--- config.mk ---
export PLATFORM = ihp-sg13g2
export DESIGN_NAME = mem_access_stage
export DESIGN_NICKNAME = d
export VERILOG_FILES = /design/src/rtl/mem_access_stage.sv
export SDC_FILE = /design/constraint.sdc
export NUM_CORES = 1
export LEC_CHECK = 0
export BUFFER_PORTS_ARGS = -buffer_cell sg13g2_buf_1
export CAP_MARGIN = 10
export CORE_MARGIN = 18
export CORE_UTILIZATION = 45
export CTS_BUF_LIST = sg13g2_buf_8
export DETAILED_ROUTE_END_ITERATION = 16
export GPL_ROUTABILITY_DRIVEN = 0
export GPL_TIMING_DRIVEN = 0
export PLACE_DENSITY_LB_ADDON = 0.05
export REMOVE_ABC_BUFFERS = 1
export SLEW_MARGIN = 20
export SYNTH_ARGS = -nofsm -noshare
export SYNTH_HDL_FRONTEND = slang
export SYNTH_SLANG_ARGS = --single-unit
--- constraint.sdc ---
create_clock -name CLK -period 0.9 [get_ports CLK]
set_input_delay 0.045 -clock CLK [delete_from_list [all_inputs] [get_ports CLK]]
set_output_delay 0.045 -clock CLK [all_outputs]
set_load 0.05 [all_outputs]
--- src/rtl/mem_access_stage.sv ---
// EX/MEM memory-access stage: req/ack data-memory transaction with wait states and timeout.
// Optional define MISALIGN_TRAP_EN adds a sticky ErrMisalign trap for unaligned accesses.
module mem_access_stage #(
   parameter int unsigned DATA_W         = 32,
   parameter int unsigned TIMEOUT_CYCLES = 16
) (
   input  logic              CLK,
   input  logic              RSTB,
   input  logic              ExValid,
   input  logic [DATA_W-1:0] ALUResult,
   input  logic [DATA_W-1:0] StoreData,
   input  logic              Dmem1ALUOUT,
   input  logic              DmemREB,
   input  logic              DmemWEB,
   input  logic [4:0]        RdIn,
   input  logic              RegWriteIn,
   output logic              MemREB,
   output logic              MemWEB,
   output logic [DATA_W-1:0] MemAddr,
   output logic [DATA_W-1:0] MemWData,
   input  logic [DATA_W-1:0] MemRData,
   input  logic              MemAck,
   output logic              Busy,
   output logic              WbValid,
   output logic [DATA_W-1:0] WbData,
   output logic [4:0]        WbRd,
   output logic              WbRegWrite,
   input  logic              ErrClr,
   output logic              ErrTimeout,
   output logic              ErrCtrl
`ifdef MISALIGN_TRAP_EN
   ,
   output logic              ErrMisalign
`endif
);

   localparam int unsigned CntW      = (TIMEOUT_CYCLES > 1) ? $clog2(TIMEOUT_CYCLES) : 1;
   localparam bit          TimeoutEn = (TIMEOUT_CYCLES != 0);
   localparam logic [CntW-1:0] CntLast =
      CntW'((TIMEOUT_CYCLES == 0) ? 0 : TIMEOUT_CYCLES - 1);

   typedef enum logic [0:0] {StIdle, StAccess} state_e;

   state_e          r_state;
   logic [CntW-1:0] r_cnt;
   logic [4:0]      r_rd;
   logic            r_regwr;
   logic            r_dmem1;
   logic            w_req;
   logic            w_timeout_hit;

   assign w_req         = ~DmemREB | ~DmemWEB;
   assign w_timeout_hit = TimeoutEn && (r_cnt == CntLast);

   always_ff @(posedge CLK or negedge RSTB) begin
      if (!RSTB) begin
         r_state    <= StIdle;
         r_cnt      <= '0;
         r_rd       <= '0;
         r_regwr    <= 1'b0;
         r_dmem1    <= 1'b0;
         MemREB     <= 1'b1;
         MemWEB     <= 1'b1;
         MemAddr    <= '0;
         MemWData   <= '0;
         Busy       <= 1'b0;
         WbValid    <= 1'b0;
         WbData     <= '0;
         WbRd       <= '0;
         WbRegWrite <= 1'b0;
         ErrTimeout <= 1'b0;
         ErrCtrl    <= 1'b0;
`ifdef MISALIGN_TRAP_EN
         ErrMisalign <= 1'b0;
`endif
      end else begin
         WbValid <= 1'b0;
         // Clear first so a set event later in this block overrides it
         if (ErrClr) begin
            ErrTimeout <= 1'b0;
            ErrCtrl    <= 1'b0;
`ifdef MISALIGN_TRAP_EN
            ErrMisalign <= 1'b0;
`endif
         end
         unique case (r_state)
            StIdle: begin
               if (ExValid) begin
                  if (!DmemREB && !DmemWEB) begin
                     ErrCtrl    <= 1'b1;
                     WbValid    <= 1'b1;
                     WbRegWrite <= 1'b0;
`ifdef MISALIGN_TRAP_EN
                  end else if (w_req && (ALUResult[1:0] != 2'b00)) begin
                     ErrMisalign <= 1'b1;
                     WbValid     <= 1'b1;
                     WbRegWrite  <= 1'b0;
`endif
                  end else if (w_req) begin
                     MemAddr  <= ALUResult;
                     MemWData <= StoreData;
                     MemREB   <= DmemREB;
                     MemWEB   <= DmemWEB;
                     Busy     <= 1'b1;
                     r_state  <= StAccess;
                     r_cnt    <= '0;
                     r_rd     <= RdIn;
                     r_regwr  <= RegWriteIn & DmemWEB;
                     r_dmem1  <= Dmem1ALUOUT;
                  end else begin
                     WbValid    <= 1'b1;
                     WbData     <= ALUResult;
                     WbRd       <= RdIn;
                     WbRegWrite <= RegWriteIn;
                  end
               end
            end
            StAccess: begin
               if (MemAck) begin
                  MemREB     <= 1'b1;
                  MemWEB     <= 1'b1;
                  Busy       <= 1'b0;
                  r_state    <= StIdle;
                  WbValid    <= 1'b1;
                  WbData     <= r_dmem1 ? MemRData : MemAddr;
                  WbRd       <= r_rd;
                  WbRegWrite <= r_regwr;
               end else if (w_timeout_hit) begin
                  MemREB     <= 1'b1;
                  MemWEB     <= 1'b1;
                  Busy       <= 1'b0;
                  r_state    <= StIdle;
                  ErrTimeout <= 1'b1;
                  WbValid    <= 1'b1;
                  WbRd       <= r_rd;
                  WbRegWrite <= 1'b0;
               end else if (r_cnt != '1) begin
                  r_cnt <= r_cnt + 1'b1;
               end
            end
            default: r_state <= StIdle;
         endcase
      end
   end

endmodule

# After elaboration in Yosys (flattened, before gate mapping)
# Index checks and enable logic that the tools add are counted.
# op_classes
reduce_logical	9
add_sub_neg	1
n_eq_ne	12
bitwise_logic	6
n_mux	60
# op_table
cell	count
$mux W32	5
$pmux W32 S2	1
$mux W1	35
$mux W5	5
$mux W4	6
$reduce_and A4 Y1	4
$ne A2 B2 Y1 const B	7
$pmux W1 S2	6
$pmux W5 S2	1
$pmux W4 S2	1
$reduce_and A6 Y1	1
$add A4 B1 Y4 const B	1
$eq A4 B4 Y1 const B	1
$ne A4 B4 Y1 const B	1
$not A1 Y1	4
$ne A3 B2 Y1 const B	1
$ne A3 B3 Y1 const B	1
$reduce_and A3 Y1	1
$logic_not A1 Y1	2
$ne A2 B1 Y1 const B	1
$and A1 B1 Y1	1
$logic_and A1 B1 Y1	1
$or A1 B1 Y1	1
# word_totals
reg_bits	120
out_inout_bits	108

# Longest topological paths before layout
# Gate-level depths: netlist of run 1.
# logic_depth
ltp_word	6
ltp_mapped	7
depth_no_buf	5

# Worst setup path after synthesis of run 1
# Ideal clock, no wire load.
# synth_timing
kind	reg2reg
from	register r_state
to	register WbRd[0]
t_arrival_ns	0.826
path_stages_with_launch	7
path_buffers	2
path_slack_ns	-0.050
t_required_ns	0.777
setup_ns	0.123
period_less_slack_ns	0.950
path_cell_list	dfrbpq_1 > buf_4 > nand2b_1 > a21oi_2 > nand2b_1 > buf_2 > mux2_1
# synth_via
elab_chain_cells	3
# synth_lines
element	line_no	rtl
from (decl)	44	state_e r_state;
from (signal assigned)	57	r_state <= StIdle;
from (signal assigned)	105	r_state <= StAccess;
from (signal assigned)	123	r_state <= StIdle;
$not A1 Y1 (no line)	-	
$ne A2 B2 Y1 (no line)	-	
$reduce_and A4 Y1 (no line)	-	
to (signal assigned)	113	WbRd <= RdIn;
to (signal assigned)	126	WbRd <= r_rd;
to (signal assigned)	135	WbRd <= r_rd;
to (decl)	26	output logic [4:0] WbRd,
# Parallel ways exist; a longest one is shown, timed or not.
# A chain may end at the register's enable or synchronous reset.

# Final worst setup path of run 1
# layout_timing
from	register r_state
to	register MemWData[14]
# layout_via
elab_chain_cells	2
# layout_lines
element	line_no	rtl
$not A1 Y1 (no line)	-	
$reduce_and A4 Y1 (no line)	-	
to (signal assigned)	101	MemWData <= StoreData;
to (decl)	20	output logic [DATA_W-1:0] MemWData,
# No other way between the ends.

==> results of run 1 <==
## final cells by class
cell class,instances,area (sq um),area share
sequential,120,5880,0.396
timing repair buffer,379,4100,0.276
multi-input combinational,291,3630,0.245
clock buffer,49,1160,0.0778
clock inverter,8,43.5,0.00293
inverter,7,38.1,0.00257
## Yosys cell counts (2+ instances only)
master and instances:
nor2b_1 34, a21oi_1 69, nor2_1 38, inv_1 7
buf_1 13, buf_2 10, dfrbpq_1 120, buf_8 6
a21oi_2 2, nand2_1 8, nand3_1 4, nand2b_1 5
o21ai_1 11, mux2_1 113, xnor2_1 2
## layer usage
| layer | share of wire | global-route usage | vias to the layer above |
|---|---|---|---|
| Metal1 | - | - | 2460 |
| Metal5 | 0 | 0 | - |
| Metal4 | 0.013 | 0.00119 | 0 |
| Metal2 | 0.56 | 0.260 | 2183 |
| Metal3 | 0.43 | 0.158 | 61 |
## state kept, by name (all words and copies together) (netlist names)
register / flops
MemAddr: 32
MemWData: 32
WbData: 32
WbRd: 5
r_rd: 5
r_cnt: 4
Busy: 1
ErrCtrl: 1
ErrTimeout: 1
MemREB: 1
MemWEB: 1
WbRegWrite: 1
WbValid: 1
r_dmem1: 1
r_regwr: 1
r_state: 1
## what timing repair did
action | CTS | global route
pin swaps | 2 | 4
endpoints found under the hold margin | 73 | 0
hold buffers | 73 | 0
setup endpoints to repair | 120 | 126
setup buffers | 20 | 10
gates resized for setup | 95 | 13
## worst min-delay path, stage by stage
cell and delay, ns:
buf_1 0.10, a21oi_1 0.11, nor2_2 0.05
## power breakdown
part           switching, W  internal, W
clock               0.00188      0.00400
sequential         0.000669      0.00954
combinational       0.00439      0.00248
total               0.00694       0.0160
## cell usage in the layout (no fill, tap or decap)
master / n
a21o_1: 1
a21oi_1: 69
a21oi_2: 2
a22oi_1: 1
and3_1: 1
buf_1: 260
buf_16: 9
buf_2: 16
buf_4: 3
buf_8: 67
dfrbpq_1: 119
dfrbpq_2: 1
dlygate4sd3_1: 73
inv_1: 15
mux2_1: 113
nand2_1: 8
nand2b_1: 5
nand3_1: 4
nor2_1: 36
nor2_2: 2
nor2b_1: 33
nor2b_2: 1
nor3_2: 1
o21ai_1: 11
or2_1: 1
xnor2_1: 2
## per-stage QoR
| step | instances | hold slack, ns | total power [W] | setup slack [ns] |
|---|---|---|---|---|
| after CTS | 846 | 0.00528 | 0.0230 | -0.244 |
| final | 854 | 0.0370 | 0.0230 | -0.243 |
| after floorplan | 418 | 0.127 | 0.0147 | -2.30 |
| after global placement | 635 | 0.204 | 0.0165 | -3.66 |
| after global routing | 854 | 0.0229 | 0.0238 | -0.290 |
| after detailed placement | 699 | 0.211 | 0.0165 | -1.40 |
## logic make-up (layout without fill, tap and decap cells)
group,Yosys count,in the layout,synth area share
xor+xnor,2,2,0.00294
flops,120,120,0.595
mux,113,113,0.208
compound gates,84,84,0.0788
buf+inv,37,443,0.0384
simple gates,92,92,0.0771
## path summary, 6_finish.rpt
kind | startpoint | end | slack (ns) | cells past startpoint
max | r_state | MemWData[14] | -0.24 | 9
min | ExValid | WbValid | 0.04 | 3
max reg2reg | r_state | MemWData[14] | -0.24 | 9
min reg2reg | ErrCtrl | ErrCtrl | 0.28 | 2
max in group asynchronous | RSTB | MemAddr[23] | 0.10 | 5
min in group asynchronous | RSTB | WbData[28] | 0.33 | 3
==> impl_metrics.csv, run 1 <==
group,metric,value,unit
run_status,status,"finished with violations",
run_status,violations,"max-fanout violations, negative setup slack",
clock_tree,cts_inserted_buffers,49,
floorplanning,die_w,184,um
place,portBuffers,217,
layout,drive_gt1_frac,0.119,
grt,grt-ovfl-total,0,
setup_path,end_kind,"flip-flop",
setup_path,required,1.08,ns
timing,tns,-22.61,ns
clock_tree,ctsLongestPathBuffers,3,
drt,wl,25.8,mm
drt,avgRoutedWirePerCell,30.2,um
floorplanning,design.core.area,0.0212,sq mm
timing,rsz0062_at_grt,"yes",
floorplanning,design.die.area,0.0339,sq mm
grt,grt_pass1_vias,5092,
setup_path,crit_path_start_kind,"flip-flop",
floorplanning,start_util,0.465,
setup_path,path_class,"flip-flop to flip-flop",
timing,post-route-period-util,1.27,
setup_path,cp_common_cell,"buf_16",
timing,finalHoldViolCount,0,
setup_path,crit_slowest_cell,"dfrbpq_2",
synth,synth_cells,448,
synth,syn_avg_cell_area,22.0,sq um
clock_tree,cts_tree,"done",
floorplanning,io_pins,218,
timing,setup_viol,118,
floorplanning,taps,0,
drt,routed_via_density,5.51,
synth,yosys_warnings,1,
timing,drv_fanout,1,
grt,track_usage,0.102,
synth,yosys.area.top_type,"dfrbpq_1",
drt,dr_wl_metal4,338,um
clock_tree,root_buffer,"buf_8",
setup_path,crit_family,"buffers and inverters",
drt,dr_wl_metal3,11.1,mm
timing,fmax,875,MHz
timing,fin_worst_skew,0.00667,ns
flow_run,cap_violations,0,
timing,post-route-min-period,1.14,ns
layout,fin_area,0.0148,sq mm
timing,tightest_slew,0.256,ns
worst_hold_path,hp-class,"input port to flip-flop",
grt,grt_max_degree,17,
grt,antenna_found_initial,0,
drt,ant_nets,0,
layout,nFillCells,938,
synth,netlist.area_leader.share,0.595,
layout,fin_util,0.699,
drt,drt_first_pass_iters,4,
grt,grt_pass1_wl,38.4,mm
drt,vias,4704,
synth,synth.distinct_cells,21,
drt,drc,0,
layout,fin_nets,958,
drt,drt_iter0_markers,267,
power,leakage,542,nW
place,hpwlAfterDp,18.9,mm
setup_path,cp_cell_sequence,"buf_8, buf_16, buf_16, nor3_2, buf_8, buf_16, buf_16, buf_16, mux2_1",
synth,ys_seq_area_frac,0.595,
synth,synth_seq_cells,120,
timing,slew_violations,0,
place,placed_area,0.0116,sq mm
power,peakVddDrop,21.9,mV
setup_path,arrival,1.32,ns
clock_tree,clkLatencyLatePin,0.30,ns
layout,areaGrowthSynthToFinish,50.3,%
clock_tree,clk_pin_slew,0.02,ns
setup_path,max_stage_delay,0.19,ns
setup_path,crit_fanout,8,
drt,metal2_length,14.4,mm
synth,yosys-top-cells-area,"dfrbpq_1 60%, mux2_1 21%, a21oi_1 6.3%, nor2b_1 3.1%, nor2_1 2.8%",
synth,synth-main-ff-cell,"dfrbpq_1",
timing,relSlewSlack,0.898,
timing,setup_ws,-0.243,ns
synth,synth_area,0.00988,sq mm
floorplanning,num_rows,38,
layout,antenna_cells,0,
floorplanning,die_h,184,um
setup_path,cp.buffers_inverters,7,
clock_tree,clock-sinks,120,
power,powerDensity,1550,mW/mm^2
clock_tree,htree_levels,5,
Note: power is estimated with default switching activity, not from simulation.
==> run 2: changes to the inputs <==
--- a/config.mk
+++ b/config.mk
@@ -9,7 +9,7 @@
 export CAP_MARGIN = 10
 export CORE_MARGIN = 18
 export CORE_UTILIZATION = 45
-export CTS_BUF_LIST = sg13g2_buf_8
+export CTS_BUF_LIST = sg13g2_buf_8 sg13g2_buf_16
 export DETAILED_ROUTE_END_ITERATION = 16
 export GPL_ROUTABILITY_DRIVEN = 0
 export GPL_TIMING_DRIVEN = 0
==> run 2 against run 1 <==
The run still ends with max-fanout violations, negative setup slack unresolved. Final area increased by 4.3%. Clock power increased by 26%. Worst setup slack better by 0.0040 ns. Utilization rose by 3.0 points. Sequential share of layout area fell by 1.6 points. Sequential cell count unchanged. Cell count is 1.9% higher. First-iteration DRC count down 18%. Combinational power is 1% higher. Critical path type unchanged. Highest routed layer unchanged.
==> impl_metrics.csv, run 2 (same netlist as run 1, synthesis figures left out) <==
group,metric,value,unit
floorplanning,start_util,0.465,
drt,drc,0,
setup_path,required,1.14,ns
power,powerDensity,1590,mW/mm^2
power,peakVddDrop,20.4,mV
drt,vias,4756,
grt,grt_pass1_vias,5186,
setup_path,cp_cell_sequence,"buf_8, buf_16, buf_16, nor3_2, buf_8, buf_16, buf_16, buf_16, mux2_1",
timing,setup_ws,-0.239,ns
setup_path,crit_slowest_cell,"dfrbpq_2",
flow_run,cap_violations,0,
floorplanning,die_h,184,um
clock_tree,cts_inserted_buffers,49,
place,placed_area,0.0116,sq mm
drt,avgRoutedWirePerCell,30.4,um
setup_path,path_class,"flip-flop to flip-flop",
drt,ant_nets,0,
clock_tree,root_buffer,"buf_8",
setup_path,crit_path_start_kind,"flip-flop",
clock_tree,htree_levels,5,
drt,dr.max_layer_used,"Metal4",
floorplanning,design.die.area,0.0339,sq mm
clock_tree,clk_pin_slew,0.02,ns
run_status,status,"finished with violations",
run_status,violations,"max-fanout violations, negative setup slack",
timing,finalHoldViolCount,0,
timing,fmax,878,MHz
drt,wl,26.4,mm
timing,slew_violations,0,
worst_hold_path,hp-class,"input port to flip-flop",
layout,final_cell_mix,"257 x buf_1, 119 x dfrbpq_1, 113 x mux2_1",
layout,reg_top3,"MemAddr x32, MemWData x32, WbData x32",
setup_path,arrival,1.38,ns
timing,rsz0062_at_grt,"yes",
floorplanning,num_rows,38,
grt,grt_pass1_wl,39.5,mm
clock_tree,clkLatencyLatePin,0.36,ns
place,hpwlAfterDp,18.9,mm
drt,routed_via_density,5.47,
floorplanning,io_pins,218,
drt,drt_first_pass_iters,4,
drt,dr_wl_metal4,415,um
power,leakage,520,nW
layout,areaGrowthSynthToFinish,56.7,%
place,place_ws,-1.40,ns
timing,drv_fanout,1,
clock_tree,cts_tree,"done",
setup_path,max_stage_delay,0.19,ns
timing,tightest_slew,0.258,ns
grt,track_usage,0.105,
grt,grt_max_degree,17,
grt,grt-ovfl-total,0,
floorplanning,design.core.area,0.0212,sq mm
timing,post-route-min-period,1.14,ns
place,portBuffers,217,
clock_tree,ctsLongestPathBuffers,3,
setup_path,cp_common_cell,"buf_16",
drt,metal2_length,14.8,mm
grt,antenna_found_initial,0,
floorplanning,taps,0,
setup_path,end_kind,"flip-flop",
drt,drt_iter0_markers,219,
layout,fin_nets,974,
setup_path,crit_fanout,8,
timing,fin_worst_skew,0.00753,ns
clock_tree,clock-sinks,120,
drt,dr_wl_metal3,11.3,mm
timing,relSlewSlack,0.897,
timing,setup_viol,118,
layout,drive_gt1_frac,0.120,
timing,post-route-period-util,1.27,
floorplanning,die_w,184,um
layout,antenna_cells,0,
layout,final_common_cell,"buf_1",
layout,fin_area,0.0155,sq mm
## run 2: worst paths after layout
path                                    from      endpoint  slack [ns]  depth (start not counted)
worst max-delay path                 r_state  MemWData[14]       -0.24                          9
worst min-delay path            MemRData[21]    WbData[21]        0.02                          4
worst max register to register       r_state  MemWData[14]       -0.24                          9
worst min register to register       ErrCtrl       ErrCtrl        0.28                          2
max in group asynchronous               RSTB   MemAddr[11]        0.16                          5
min in group asynchronous               RSTB     WbData[2]        0.26                          3
## run 2: repair_timing
item	CTS	global route
pin swaps	2	3
setup buffers	20	9
resized for setup	95	15
hold buffers	90	0
endpoints found under the hold margin	115	0
gates cloned	0	0
setup endpoints to repair	120	128
## run 2: metal layers
metal   vias up  global-route usage
Metal1     2496                   -
Metal2     2213               0.270
Metal3       47               0.160
Metal4        0             0.00225
Metal5        -                   0
## run 2: metrics by stage
step / instances / hold WS [ns] / total power, W / TNS (ns) / util
floorplan: 418 / 0.127 / 0.0147 / -219.73 / -
global placement: 635 / 0.204 / 0.0165 / -628.20 / 0.523
detailed placement: 699 / 0.211 / 0.0165 / -117.45 / 0.545
CTS: 863 / 0.00105 / 0.0245 / -21.50 / 0.724
global route: 870 / 0.0133 / 0.0255 / -27.08 / 0.729
finish: 870 / 0.0199 / 0.0246 / -21.68 / 0.729
## run 2: power by group
group | total, W | switching (W) | internal [W]
combinational | 0.00696 | 0.00443 | 0.00253
sequential | 0.0102 | 0.000691 | 0.00954
clock | 0.00740 | 0.00212 | 0.00528
total | 0.0246 | 0.00723 | 0.0174
## run 2: layout make-up
| type | instances | area [sq um] |
|---|---|---|
| Multi-Input combinational cell | 291 | 3630 |
| Sequential cell | 120 | 5880 |
| Inverter | 7 | 38.1 |
| Clock buffer | 49 | 1500 |
| Clock inverter | 8 | 43.5 |
| Timing Repair Buffer | 395 | 4380 |
| Fill cell | 889 | 5760 |
## run 2: worst max-delay path, delay by kind of cell, from the launching register on
kind | cells | cell delay [ns]
DFF | 1 | 0.19
and+or+nand+nor | 1 | 0.11
muxes | 1 | 0.15
buffers and inverters | 7 | 0.56
